## config.mk

```make
export PLATFORM = ihp-sg13g2
export DESIGN_NAME = conv_window_gen
export DESIGN_NICKNAME = d
export VERILOG_FILES = /design/src/rtl/conv_pkg.sv /design/src/rtl/conv_line_buf.sv /design/src/rtl/conv_window_gen.sv
export SDC_FILE = /design/constraint.sdc
export NUM_CORES = 1
export LEC_CHECK = 0
export ABC_AREA = 1
export BUFFER_PORTS_ARGS = -buffer_cell sg13g2_buf_2
export CAP_MARGIN = 20
export CORE_ASPECT_RATIO = 1.1
export CORE_MARGIN = 20
export CORE_UTILIZATION = 35
export CTS_CLUSTER_DIAMETER = 60
export CTS_CLUSTER_SIZE = 8
export DETAILED_ROUTE_END_ITERATION = 8
export GPL_TIMING_DRIVEN = 0
export PLACE_DENSITY = 0.59
export SETUP_SLACK_MARGIN = 0.15
export SYNTH_ARGS = -nofsm -noshare
export SYNTH_HDL_FRONTEND = slang
export SYNTH_SLANG_ARGS = --single-unit
```

## constraint.sdc

```tcl
create_clock -name clk -period 0.9 [get_ports clk]
set_input_delay 0.045 -clock clk [delete_from_list [all_inputs] [get_ports clk]]
set_output_delay 0.045 -clock clk [all_outputs]
set_load 0.05 [all_outputs]
```

## src/rtl/conv_pkg.sv

```systemverilog
`default_nettype none
// ============================================================================
// Module   : conv_pkg
// Brief    : Shared types and helpers for the convolution block family.
// Revision : 1.0 - initial release
// ============================================================================
package conv_pkg;

    typedef enum logic [0:0] {
        FILL   = 1'b0,
        STREAM = 1'b1
    } conv_state_t;

    // Never returns 0 so that counters for 1-wide images still get a bit.
    function automatic int clog2(input int value);
        int w;
        w = 1;
        while ((1 << w) < value) w++;
        return w;
    endfunction

    function automatic int win_idx(input int r, input int c, input int k);
        return r * k + c;
    endfunction

endpackage
`default_nettype wire

```

## src/rtl/conv_line_buf.sv

```systemverilog
`default_nettype none
// ============================================================================
// Module   : conv_line_buf
// Brief    : DEPTH-deep shift register; tap is the sample DEPTH beats old.
// Revision : 1.0 - initial release
// ============================================================================
module conv_line_buf
    import conv_pkg::*;
#(
    parameter int DEPTH = 8,
    parameter int WIDTH = 4
) (
    input  logic             clk,
    input  logic             en,
    input  logic [WIDTH-1:0] din,
    output logic [WIDTH-1:0] tap
);

    logic [WIDTH-1:0] r_mem [DEPTH];

    always_ff @(posedge clk) begin
        if (en) begin
            r_mem[0] <= din;
            for (int i = 1; i < DEPTH; i++) begin
                r_mem[i] <= r_mem[i-1];
            end
        end
    end

    assign tap = r_mem[DEPTH-1];

endmodule
`default_nettype wire

```

## src/rtl/conv_window_gen.sv

```systemverilog
`default_nettype none
// ============================================================================
// Module   : conv_window_gen
// Brief    : Raster-stream KERNEL x KERNEL sliding-window generator.
//            Optional macro CONV_WIN_LAST_EN adds the win_last output.
// Revision : 1.0 - initial release
// ============================================================================
module conv_window_gen
    import conv_pkg::*;
#(
    parameter int KERNEL = 3,
    parameter int N      = 4,
    parameter int IMG_W  = 8,
    parameter int IMG_H  = 8
) (
    input  logic                       clk,
    input  logic                       rst,
    input  logic [N-1:0]               pix_in,
    input  logic                       pix_valid,
    input  logic                       sof,
    output logic [KERNEL*KERNEL*N-1:0] data2conv,
    output logic                       en_out
`ifdef CONV_WIN_LAST_EN
    ,
    output logic                       win_last
`endif
);

    localparam int c_col_w = clog2(IMG_W);
    localparam int c_row_w = clog2(IMG_H);
    localparam logic [c_col_w-1:0] c_col_max  = c_col_w'(IMG_W - 1);
    localparam logic [c_row_w-1:0] c_row_max  = c_row_w'(IMG_H - 1);
    localparam logic [c_col_w-1:0] c_col_full = c_col_w'(KERNEL - 1);
    localparam logic [c_row_w-1:0] c_row_full = c_row_w'(KERNEL - 1);

    logic [c_col_w-1:0] r_col, w_col_eff, w_col_nxt;
    logic [c_row_w-1:0] r_row, w_row_eff, w_row_nxt;
    logic               w_wrap;
    logic               w_emit;
    conv_state_t        r_state, w_state_next;

    logic [N-1:0]                w_new_col  [KERNEL];
    logic [N-1:0]                r_win      [KERNEL][KERNEL];
    logic [N-1:0]                w_win_next [KERNEL][KERNEL];
    logic [KERNEL*KERNEL*N-1:0]  w_win_flat;

    // Newest row enters from pix_in; older rows come from the line-buffer chain.
    assign w_new_col[KERNEL-1] = pix_in;

    generate
        if (KERNEL > 1) begin : g_lines
            logic [N-1:0] w_lb_in  [KERNEL-1];
            logic [N-1:0] w_lb_tap [KERNEL-1];
            for (genvar j = 0; j < KERNEL - 1; j++) begin : g_line
                if (j == 0) begin : g_first
                    assign w_lb_in[j] = pix_in;
                end else begin : g_chain
                    assign w_lb_in[j] = w_lb_tap[j-1];
                end
                conv_line_buf #(
                    .DEPTH (IMG_W),
                    .WIDTH (N)
                ) u_line_buf (
                    .clk (clk),
                    .en  (pix_valid),
                    .din (w_lb_in[j]),
                    .tap (w_lb_tap[j])
                );
                assign w_new_col[KERNEL-2-j] = w_lb_tap[j];
            end
        end
    endgenerate

    generate
        for (genvar r = 0; r < KERNEL; r++) begin : g_row
            for (genvar c = 0; c < KERNEL; c++) begin : g_col
                if (c < KERNEL - 1) begin : g_shift
                    assign w_win_next[r][c] = r_win[r][c+1];
                end else begin : g_load
                    assign w_win_next[r][c] = w_new_col[r];
                end
                assign w_win_flat[win_idx(r, c, KERNEL)*N +: N] = w_win_next[r][c];
            end
        end
    endgenerate

    // sof forces the accepted beat to (0,0) whatever the counters say.
    always_comb begin
        w_col_eff = sof ? '0 : r_col;
        w_row_eff = sof ? '0 : r_row;
        w_wrap    = (w_col_eff == c_col_max) && (w_row_eff == c_row_max);
        w_col_nxt = (w_col_eff == c_col_max) ? '0 : w_col_eff + c_col_w'(1);
        w_row_nxt = w_row_eff;
        if (w_col_eff == c_col_max) begin
            w_row_nxt = (w_row_eff == c_row_max) ? '0 : w_row_eff + c_row_w'(1);
        end
    end

    always_comb begin
        w_state_next = r_state;
        w_emit       = 1'b0;
        if (pix_valid) begin
            w_emit = (w_col_eff >= c_col_full) &&
                     (((r_state == STREAM) && !sof) || (w_row_eff == c_row_full));
            if (w_wrap) begin
                w_state_next = FILL;
            end else if (w_row_eff == c_row_full) begin
                w_state_next = STREAM;
            end else if (sof) begin
                w_state_next = FILL;
            end
        end
    end

    always_ff @(posedge clk) begin
        if (rst) begin
            r_state <= FILL;
        end else begin
            r_state <= w_state_next;
        end
    end

    always_ff @(posedge clk) begin
        if (rst) begin
            r_col     <= '0;
            r_row     <= '0;
            en_out    <= 1'b0;
            data2conv <= '0;
        end else begin
            en_out <= w_emit;
            if (pix_valid) begin
                r_col <= w_col_nxt;
                r_row <= w_row_nxt;
            end
            if (w_emit) begin
                data2conv <= w_win_flat;
            end
        end
    end

    // Window storage is masked by the emit gate, so it needs no reset.
    always_ff @(posedge clk) begin
        if (pix_valid) begin
            r_win <= w_win_next;
        end
    end

`ifdef CONV_WIN_LAST_EN
    always_ff @(posedge clk) begin
        if (rst) begin
            win_last <= 1'b0;
        end else begin
            win_last <= w_emit && w_wrap;
        end
    end
`endif

endmodule
`default_nettype wire

```

==> results of run 1 <==
## layout by cell type, fill, tap and decap left out, types with 10 or more instances in the layout
master / instances
buf_1: 51
o21ai_1: 50
dfrbpq_1: 91
tiehi: 116
nor2b_2: 31
nand2_1: 93
nand3_1: 40
nand2b_2: 29
buf_4: 11
dfrbpq_2: 25
a21oi_1: 25
buf_16: 26
buf_2: 14
inv_1: 70
buf_8: 75
dlygate4sd3_1: 10
nor2_1: 22
## stage by stage
step | setup slack [ns] | hold slack, ns
after global placement | -0.0836 | 0.217
after floorplan | -0.00220 | 0.0986
after CTS | -0.188 | -0.00802
after detailed placement | -0.681 | 0.213
final | -0.169 | 0.0178
after global routing | -0.239 | 0.0232
## per-layer routing
metal   GRT usage (%)  vias to the layer above  part of all wire, %  wire length (um)
Metal1              -                     2238                    -                 -
Metal2           16.0                     1805                   60             11000
Metal3           8.43                       61                   38              7010
Metal4         0.0107                        0                  1.7               306
Metal5              0                        -                    0                 0
## cells in the mapped netlist, types with 2 or more instances
cell	number	area share, %
a21oi_1	28	2.7
buf_1	19	1.4
buf_16	3	1.4
buf_2	7	0.67
buf_8	3	0.74
dfrbpq_1	116	60
inv_1	58	3.3
inv_4	2	0.23
mux2_1	3	0.57
nand2_1	97	7.4
nand2_2	3	0.34
nand2b_1	8	0.76
nand2b_2	29	4.4
nand3_1	40	3.8
nor2_1	26	2.0
nor2_2	3	0.34
nor2b_1	9	0.86
nor2b_2	29	3.9
o21ai_1	50	4.8
## path summary, 6_finish.rpt
check,from,to
worst max-delay path,r_row[1]$_SDFFE_PP0P_,data2conv[27]$_SDFFE_PP0P_
worst min-delay path,sof,r_state$_SDFFE_PP0P_
worst max register to register,r_row[1]$_SDFFE_PP0P_,data2conv[27]$_SDFFE_PP0P_
worst min register to register,g_lines.g_line[1].u_line_buf.r_mem[1][12]$_DFFE_PP_,r_win[24]$_DFFE_PP_
## power by group
group          switching [W]  internal, W  total [W]
Clock                0.00207      0.00530    0.00737
Sequential          0.000130      0.00754    0.00767
Combinational       0.000519     0.000334   0.000852
Total                0.00272       0.0132     0.0159
## area by class of cell
| type | instances | area (um^2) |
|---|---|---|
| Timing Repair Buffer | 107 | 1790 |
| Inverter | 61 | 345 |
| Sequential cell | 116 | 5730 |
| Fill cell | 1469 | 12800 |
| Buffer | 33 | 503 |
| Tie cell | 116 | 842 |
| Multi-Input combinational cell | 329 | 3130 |
| Clock buffer | 49 | 1500 |
| Clock inverter | 12 | 65.3 |
## registers in the layout, summed over array words and instances, names as in the netlist
name,cells
r_col,3
r_row,3
g_lines.g_line.u_line_buf.r_mem,52
r_state,1
data2conv,36
r_win,20
en_out,1
## repair_timing
item,in CTS,in global routing
resized for setup,82,76
pin swaps,7,12
hold endpoints to repair,15,0
hold buffers,12,0
setup buffers,10,10
endpoints found under the setup margin,70,83
## worst max-delay path, stage by stage, from the launching register on
cell      delay, ns
dfrbpq_2       0.18
inv_2          0.03
nor2_2         0.07
nand2_2        0.06
nand2_2        0.04
buf_8          0.08
nand2_2        0.05
buf_8          0.08
buf_16         0.08
buf_16         0.07
buf_16         0.07
nand2b_2       0.03
nor2b_2        0.10
## cells by family after synthesis
group	after synthesis	share of synthesized area, %
compound gates	78	7.42
xor+xnor	1	0.152
buf+inv	94	8.05
flops	116	59.6
mux	3	0.571
other cells	1	0.0761
simple gates	247	24.1
==> results.md, run 1 <==
* Nets at 821
* Post-Route Skew at 0.00689 ns
* Setup TNS at -5.12 ns
* TritonCTS clock tree: done
* Total congestion overflow at 0
* Tightest Pin Transition at 0.274 ns
* Worst path arrival time at 1.31 ns
* GRT Total Usage at 5.88%
* Final setup violation count at 38
* PortBufs at 43
* Clock slew at reported path FFs at 0.02 ns
* Fmax at 0.936 GHz
* Worst Setup Slack, final at -0.169 ns
* PD cells at 1140 mW/mm^2
* Num rows at 45
* Startpoint Class: register
* DRT antenna net count at 0
* WP data required at 1.14 ns
* Fin area at 0.0139 mm^2
* Initial antenna violation count at 0
* Status: complete, but fails checks
* CTS Buf Count at 49
* Antenna diode count at 0
* Reg-to-reg slack, setup at -0.17 ns
* DR vias at 4104
* Hold Path Stages at 5
* Core Region at 0.0267 mm^2
* RSZ-0062 raised after global routing: true
* Die Width at 197 um
* Insertion delay to the later sink of the worst-skew pair at 0.36 ns
* Max transition margin at 89.1%
* Drt pass-1 iters at 4
* Final period utilization at 119%
* Synthesized instance count at 540
* I/O pin count at 45
* CP Class: register to register
* Share of layout cells above drive strength 1 at 28.1%
* Post-DP Area at 0.0110 mm^2
* Max-fanout violation count at 1
* Gpl congestion at 0.472
* CTS Root Cell: buf_8
* Final Max Tran Viols at 0
* Vias in the first global route at 4387
* Vias/cell at 4.99
* Max Cap Viol at 0
* Main flop type after synthesis: dfrbpq_1
* Synth Cell Area at 0.00953 mm^2
* Avg WL per Cell at 22.2 um
* Failing checks: max-fanout violations, negative setup slack
* Die area at 0.0420 mm^2
* Pin count of the biggest net entering global routing at 17
* CTS max path bufs at 3
* Area Growth Syn to Fin at 45.9%
* Clk sinks at 116
* Final worst path period need at 1.07 ns
* First-pass GRT wire length at 28.4 mm
* Fin util at 52.1%
* YS warnings at 1
* Library cells used by synthesis at 26
* Final hold violations at 0
* Leak at 928 nW
* R2r worst-path depth at 12
* Max H-tree Level at 5
* Placed Cells at 730
* Sequential fraction of the synthesis area at 59.6%
* Synthesized flop and latch total at 116
* Drt total wl at 18.3 mm
* Mean post-synth cell area at 17.7 um^2
* 1st-iter DRT viols at 138
* Critical path peak fanout at 8
* Well Taps at 0
* Peak supply drop at 7.41 mV
* DRC violations left at 0
* Starting density of the core at 35.7%
* HP Class: input port to register
* Design Power at 0.0159 W
* Die H at 213 um
* Final cell count without fillers at 823
* Crit path capture type: register
* DPL Wire Length at 12.9 mm
No activity file was read; power rests on OpenSTA's default activity.
==> inputs of run 2 (changes only) <==
--- a/config.mk
+++ b/config.mk
@@ -8,6 +8,8 @@
 export ABC_AREA = 1
 export BUFFER_PORTS_ARGS = -buffer_cell sg13g2_buf_2
 export CAP_MARGIN = 20
+export CELL_PAD_IN_SITES_DETAIL_PLACEMENT = 0
+export CELL_PAD_IN_SITES_GLOBAL_PLACEMENT = 2
 export CORE_ASPECT_RATIO = 1.1
 export CORE_MARGIN = 20
 export CORE_UTILIZATION = 35
@@ -15,7 +17,7 @@
 export CTS_CLUSTER_SIZE = 8
 export DETAILED_ROUTE_END_ITERATION = 8
 export GPL_TIMING_DRIVEN = 0
-export PLACE_DENSITY = 0.59
+export PLACE_DENSITY = 0.78
 export SETUP_SLACK_MARGIN = 0.15
 export SYNTH_ARGS = -nofsm -noshare
 export SYNTH_HDL_FRONTEND = slang
==> run 2 against run 1 <==
Net effect:
- clock skew barely moved
- die area did not move
- the run still ends with max-fanout violations, negative setup slack unresolved
- final cell count did not move
- critical endpoint is now data2conv[16]$_SDFFE_PP0P_
==> results.md, run 2 (synthesis gave the netlist of run 1 again) <==
* Final hold violations at 0 (unchanged)
* Final setup violation count at 37 (was 38)
* Max FFs per register at 52 (unchanged)
* Worst path arrival time at 1.38 ns (was 1.31 ns)
* Drt total wl at 18.0 mm (was 18.3 mm)
* DRT antenna net count at 0 (unchanged)
* Max transition margin at 90.3% (was 89.1%)
* Peak supply drop at 15.3 mV (was 7.41 mV)
* TritonCTS clock tree: done (unchanged)
* CTS max path bufs at 3 (unchanged)
* Die area at 0.0420 mm^2 (unchanged)
* Vias/cell at 4.89 (was 4.99)
* PortBufs at 43 (unchanged)
* Clock slew at reported path FFs at 0.02 ns (about the same)
* DRC violations left at 0 (unchanged)
* Antenna diode count at 0 (unchanged)
* Num rows at 45 (unchanged)
* Drt pass-1 iters at 4 (unchanged)
* Status: complete, but fails checks (unchanged)
* Worst Setup Slack, final at -0.241 ns (was -0.169 ns)
* DPL Wire Length at 12.9 mm (about the same)
* Well Taps at 0 (unchanged)
* Insertion delay to the later sink of the worst-skew pair at 0.36 ns (about the same)
* Reg-to-Reg Start: r_col[1]$_SDFFE_PP0P_ (was r_row[1]$_SDFFE_PP0P_)
* Final period utilization at 127% (was 119%)
* Pin count of the biggest net entering global routing at 17 (unchanged)
* Clk sinks at 116 (unchanged)
* Failing checks: max-fanout violations, negative setup slack (unchanged)
* CTS Buf Count at 49 (unchanged)
* Crit path launch: r_col[1]$_SDFFE_PP0P_ (was r_row[1]$_SDFFE_PP0P_)
* Most frequent cells in the layout: tiehi (116), nand2_1 (94), dfrbpq_1 (94), buf_8 (79), inv_1 (70) (was tiehi (116), nand2_1 (93), dfrbpq_1 (91), buf_8 (75), inv_1 (70))
* Share of layout cells above drive strength 1 at 26.9% (was 28.1%)
* Max Cap Viol at 0 (unchanged)
* Die Width at 197 um (unchanged)
* Critical path peak fanout at 8 (unchanged)
* Crit path capture type: register (unchanged)
* HP Class: input port to register (unchanged)
* I/O pin count at 45 (unchanged)
* Top reg by flops: g_lines.g_line.u_line_buf.r_mem (unchanged)
* WP data required at 1.14 ns (about the same)
* Vias in the first global route at 4392 (was 4387)
* Final worst path period need at 1.14 ns (was 1.07 ns)
* Total congestion overflow at 0 (unchanged)
* Avg WL per Cell at 21.8 um (was 22.2 um)
* Largest regs: g_lines.g_line.u_line_buf.r_mem: 52 flops, data2conv: 36 flops, r_win: 20 flops (unchanged)
* Leak at 922 nW (was 928 nW)
* Commonest non-fill, non-tap cell in the layout: tiehi (unchanged)
* DR vias at 4026 (was 4104)
* Die H at 213 um (unchanged)
* First-pass GRT wire length at 28.4 mm (about the same)
* Worst hold start: sof (unchanged)
* Max H-tree Level at 5 (unchanged)
* CTS Root Cell: buf_8 (unchanged)
* Area Growth Syn to Fin at 44.5% (was 45.9%)
* Fmax at 0.877 GHz (was 0.936 GHz)
* 1st-iter DRT viols at 139 (was 138)
* Post-Route Skew at 0.00654 ns (was 0.00689 ns)
* Initial antenna violation count at 0 (unchanged)
* Starting density of the core at 35.7% (unchanged)
* GRT Total Usage at 5.87% (was 5.88%)
* CP Class: register to register (unchanged)
* Core Region at 0.0267 mm^2 (unchanged)
* Gpl congestion at 0.468 (was 0.472)
* Setup TNS at -7.83 ns (was -5.12 ns)
* RSZ-0062 raised after global routing: true (unchanged)
* Startpoint Class: register (unchanged)
* Tightest Pin Transition at 0.244 ns (was 0.274 ns)
* Nets at 821 (unchanged)
* Final Max Tran Viols at 0 (unchanged)
* Max-fanout violation count at 1 (unchanged)
* Post-Place Setup Slack at -0.882 ns (was -0.681 ns)
* Fillers at 1522 (was 1469)
* PD cells at 1150 mW/mm^2 (was 1140 mW/mm^2)
[run 2: final cells by class]
class                           instances  area, um^2  area share (%)
Buffer                                 33         446            3.24
Clock buffer                           49        1500            10.9
Clock inverter                         12        65.3           0.474
Inverter                               61         345            2.50
Multi-Input combinational cell        329        3100            22.5
Sequential cell                       116        5720            41.5
Tie cell                              116         842            6.11
Timing Repair Buffer                  107        1750            12.7
[run 2: final timing paths]
kind / end / slack, ns / cells after the start
hold / removal: r_col[1]$_SDFFE_PP0P_ / 0.03 / 4
setup reg to reg: data2conv[16]$_SDFFE_PP0P_ / -0.24 / 11
hold reg to reg: r_win[26]$_DFFE_PP_ / 0.28 / 2
setup / recovery: data2conv[16]$_SDFFE_PP0P_ / -0.24 / 11
[run 2: metal layers]
layer   vias up  track usage [%]  routed length, um
Metal1     2248                -                  -
Metal2     1751             15.3              10600
Metal3       27             8.92               7260
Metal4        0                0                125
Metal5        -                0                  0
[run 2: where the power goes]
group          switching, W  internal [W]  total, W
combinational      0.000501      0.000312  0.000813
sequential         0.000126       0.00754   0.00767
clock               0.00206       0.00529   0.00735
total               0.00269        0.0131    0.0158
[run 2: through the flow]
step | instances | hold WS [ns] | cell area, um^2 | total power (W) | util, %
5_1_grt | 823 | 0.0273 | 13800 | 0.0163 | 51.6
3_3_place_gp | 698 | 0.230 | 10800 | 0.00838 | 40.3
6_report | 823 | 0.0325 | 13800 | 0.0158 | 51.6
2_1_floorplan | 655 | 0.0986 | 10400 | 0.00818 | -
3_5_place_dp | 730 | 0.230 | 11000 | 0.00843 | 41.2
4_1_cts | 817 | 0.00946 | 13300 | 0.0159 | 49.9
[run 2: worst max-delay path, cell delays in order (launching register included)]
cell and delay (ns):
dfrbpq_2 0.19, o21ai_1 0.08, nor2_2 0.09, buf_8 0.09, buf_8 0.07, nand2_2 0.06
buf_8 0.08, buf_16 0.08, buf_16 0.07, buf_2 0.09, nand2b_2 0.03, nor2b_2 0.09
[run 2: what timing repair did]
item	4_1_cts	5_1_grt
hold buffers	9	0
pin swaps	5	7
endpoints found under the setup margin	65	76
setup buffers	17	6
gates resized for setup	74	69
endpoints found under the hold margin	14	0
==> inputs of run 3 (changes only) <==
==> constraint.sdc (replaced) <==
create_clock -name clk -period 0.9 [get_ports clk]
set_input_delay 0.18 -clock clk [delete_from_list [all_inputs] [get_ports clk]]
set_output_delay 0.18 -clock clk [all_outputs]
set_load 0.05 [all_outputs]
==> run 3 against run 2 <==
Net effect:
- the flow still finishes with violations (max-fanout violations, negative setup slack)
- clock power is essentially flat
- sequential share of layout area shrank 0.65 points
- combinational power shrank 0.5%
- wire length shrank 0.23%
- final cell count grew 2.9%
- non-clock buffer count grew 24
- hold slack lost 0.017 ns
- maximum frequency grew 3.5%
- global-route usage is essentially flat
- total power is essentially flat
- highest routed layer unchanged
==> results.md, run 3 (synthesis gave the netlist of run 1 again) <==
* Largest regs: g_lines.g_line.u_line_buf.r_mem: 52 flops, data2conv: 36 flops, r_win: 20 flops (unchanged)
* Bufs and invs on worst path at 9 (was 6)
* PortBufs at 43 (unchanged)
* TritonCTS clock tree: done (unchanged)
* Clock slew at reported path FFs at 0.02 ns (about the same)
* Final cell count without fillers at 847 (was 823)
* DR vias at 4101 (was 4026)
* Die area at 0.0420 mm^2 (unchanged)
* Status: complete, but fails checks (unchanged)
* Num rows at 45 (unchanged)
* GRT Total Usage at 5.85% (was 5.87%)
* Reg-to-reg slack, setup at -0.20 ns (was -0.24 ns)
* Fillers at 1464 (was 1522)
* I/O pin count at 45 (unchanged)
* DRC violations left at 0 (unchanged)
* DRT antenna net count at 0 (unchanged)
* Reg-to-reg critical path endpoint: r_state$_SDFFE_PP0P_ (was data2conv[16]$_SDFFE_PP0P_)
* Well Taps at 0 (unchanged)
* 1st-iter DRT viols at 146 (was 139)
* Final period utilization at 122% (was 127%)
* Die H at 213 um (unchanged)
* PD cells at 1130 mW/mm^2 (was 1150 mW/mm^2)
* Startpoint Class: register (unchanged)
* Peak supply drop at 10.6 mV (was 15.3 mV)
* Post-Place Setup Slack at -0.744 ns (was -0.882 ns)
* Nets at 845 (was 821)
* Max transition margin at 91.9% (was 90.3%)
* CP Class: register to register (unchanged)
* Post-Route Skew at 0.00948 ns (was 0.00654 ns)
* Gpl congestion at 0.462 (was 0.468)
* Final hold violations at 0 (unchanged)
* Crit path capture type: register (unchanged)
* Hold Path Stages at 3 (was 4)
* Leak at 919 nW (was 922 nW)
* Final Max Tran Viols at 0 (unchanged)
* Avg WL per Cell at 21.2 um (was 21.8 um)
* First-pass GRT wire length at 28.0 mm (was 28.4 mm)
* Core Region at 0.0267 mm^2 (unchanged)
* Drt total wl at 17.9 mm (was 18.0 mm)
* Critical path peak fanout at 2 (was 8)
* Total congestion overflow at 0 (unchanged)
* CTS Buf Count at 49 (unchanged)
* Crit path max-delay family: buffers and inverters (unchanged)
* Hold EP: r_win[0]$_DFFE_PP_ (was r_col[1]$_SDFFE_PP0P_)
* Reg-to-Reg Start: r_row[1]$_SDFFE_PP0P_ (was r_col[1]$_SDFFE_PP0P_)
* Die Width at 197 um (unchanged)
* Grt Metal3 use at 8.81% (was 8.92%)
* Clk sinks at 116 (unchanged)
* Vias/cell at 4.84 (was 4.89)
* Max FFs per register at 52 (unchanged)
* Pin count of the biggest net entering global routing at 17 (unchanged)
* CTS Root Cell: buf_8 (unchanged)
* Final worst path period need at 1.10 ns (was 1.14 ns)
* Most used cell, CP: buf_1 (was buf_8)
* Starting density of the core at 35.7% (unchanged)
* Area Growth Syn to Fin at 47.6% (was 44.5%)
* Tightest Pin Transition at 0.202 ns (was 0.244 ns)
* Worst Setup Slack, final at -0.202 ns (was -0.241 ns)
* Worst hold slack at 0.0153 ns (was 0.0325 ns)
* Failing checks: max-fanout violations, negative setup slack (unchanged)
* R2r worst-path depth at 12 (was 11)
* Share of layout cells above drive strength 1 at 30.2% (was 26.9%)
* Most frequent cells in the layout: tiehi (116), nand2_1 (96), buf_8 (82), dfrbpq_1 (76), inv_1 (70) (was tiehi (116), nand2_1 (94), dfrbpq_1 (94), buf_8 (79), inv_1 (70))
* Max stage delay cell, worst path: dfrbpq_2 (unchanged)
* DPL Wire Length at 12.7 mm (was 12.9 mm)
* Max-fanout violation count at 1 (unchanged)
* Max H-tree Level at 5 (unchanged)
* Routing usage on Metal2 at 15.4% (was 15.3%)
* Critical-path cell list: inv_2 -> nor2_2 -> buf_1 -> buf_1 -> buf_1 -> buf_1 -> buf_1 -> buf_1 -> buf_1 -> buf_2 -> nand4_1 -> nand2_1 (was o21ai_1 -> nor2_2 -> buf_8 -> buf_8 -> nand2_2 -> buf_8 -> buf_16 -> buf_16 -> buf_2 -> nand2b_2 -> nor2b_2)
* HP Class: input port to register (unchanged)
* Placed Cells at 730 (unchanged)
* Worst path arrival time at 1.35 ns (was 1.38 ns)
* Fmax at 0.908 GHz (was 0.877 GHz)
* Initial antenna violation count at 0 (unchanged)
* Stages on worst setup path at 12 (was 11)
* CTS max path bufs at 3 (unchanged)
* Metal4 Use GR at 0% (unchanged)
* GRT busiest layer: Metal2 (unchanged)
* Drt pass-1 iters at 5 (was 4)
* Max Cap Viol at 0 (unchanged)
* Final setup violation count at 40 (was 37)
* Antenna diode count at 0 (unchanged)
* Top reg by flops: g_lines.g_line.u_line_buf.r_mem (unchanged)
* RSZ-0062 raised after global routing: true (unchanged)
* Commonest non-fill, non-tap cell in the layout: tiehi (unchanged)
* WP data required at 1.14 ns (about the same)
* Worst hold start: pix_in[0] (was sof)
* Insertion delay to the later sink of the worst-skew pair at 0.37 ns (was 0.36 ns)
* Crit path largest cell delay at 0.19 ns (about the same)
* Vias in the first global route at 4408 (was 4392)
run 3: changes by cell type in the layout (fill, tap and decap cells not counted), sizes merged:
cell and delta:
buf +29, dlygate4sd3 -5
run 3: cell type report:
class                   count  area (um^2)  area share, %
flip-flops and latches    116         5760           40.9
multi-input cells         329         3110           22.1
clock inverters            12         65.3          0.464
plain buffers              33          470           3.34
tie cells                 116          842           5.98
inverters                  61          345           2.45
clock buffers              49         1500           10.7
repair buffers            131         1980           14.1
run 3: how the worst max path moves through the flow:
stage                     slack (ns)                         end                  start
final                          -0.20        r_state$_SDFFE_PP0P_  r_row[1]$_SDFFE_PP0P_
after CTS                      -0.16  data2conv[23]$_SDFFE_PP0P_  r_row[1]$_SDFFE_PP0P_
after global routing           -0.28        r_state$_SDFFE_PP0P_  r_row[1]$_SDFFE_PP0P_
after global placement         -0.26  data2conv[21]$_SDFFE_PP0P_                    sof
after floorplan               -0.002  data2conv[10]$_SDFFE_PP0P_  r_row[1]$_SDFFE_PP0P_
after detailed placement       -0.74   data2conv[5]$_SDFFE_PP0P_                    sof
run 3: worst register-to-register path, stage delays in order (launching register included):
cell,delay [ns]
dfrbpq_2,0.19
inv_2,0.03
nor2_2,0.07
buf_1,0.08
buf_1,0.07
buf_1,0.07
buf_1,0.07
buf_1,0.06
buf_1,0.06
buf_1,0.06
buf_2,0.08
nand4_1,0.09
nand2_1,0.05
run 3: what timing repair did:
| item | in CTS | in global routing |
|---|---|---|
| hold endpoints to repair | 5 | 0 |
| hold buffers | 4 | 0 |
| setup endpoints to repair | 116 | 109 |
| setup buffers | 34 | 18 |
| gates resized for setup | 159 | 23 |
| pin swaps | 4 | 7 |
run 3: metrics by stage:
step | util, % | TNS [ns] | instance area (um^2) | total power (W)
4_1_cts | 51.7 | -5.13 | 13800 | 0.0159
2_1_floorplan | - | -0.0636 | 10400 | 0.00818
3_3_place_gp | 40.3 | -6.65 | 10800 | 0.00837
3_5_place_dp | 41.2 | -36.55 | 11000 | 0.00843
6_report | 52.7 | -5.53 | 14100 | 0.0158
5_1_grt | 52.7 | -7.60 | 14100 | 0.0164
run 3: power by group:
part	total [W]	switching, W	internal, W
combinational	0.000809	0.000496	0.000313
sequential	0.00767	0.000127	0.00755
clock	0.00736	0.00206	0.00530
total	0.0158	0.00269	0.0132
run 3: per-layer routing:
| layer | part of all wire, % | routed length [um] | vias up |
|---|---|---|---|
| Metal1 | - | - | 2292 |
| Metal4 | 1.4 | 258 | 0 |
| Metal3 | 40 | 7230 | 51 |
| Metal2 | 58 | 10400 | 1758 |
| Metal5 | 0 | 0 | - |
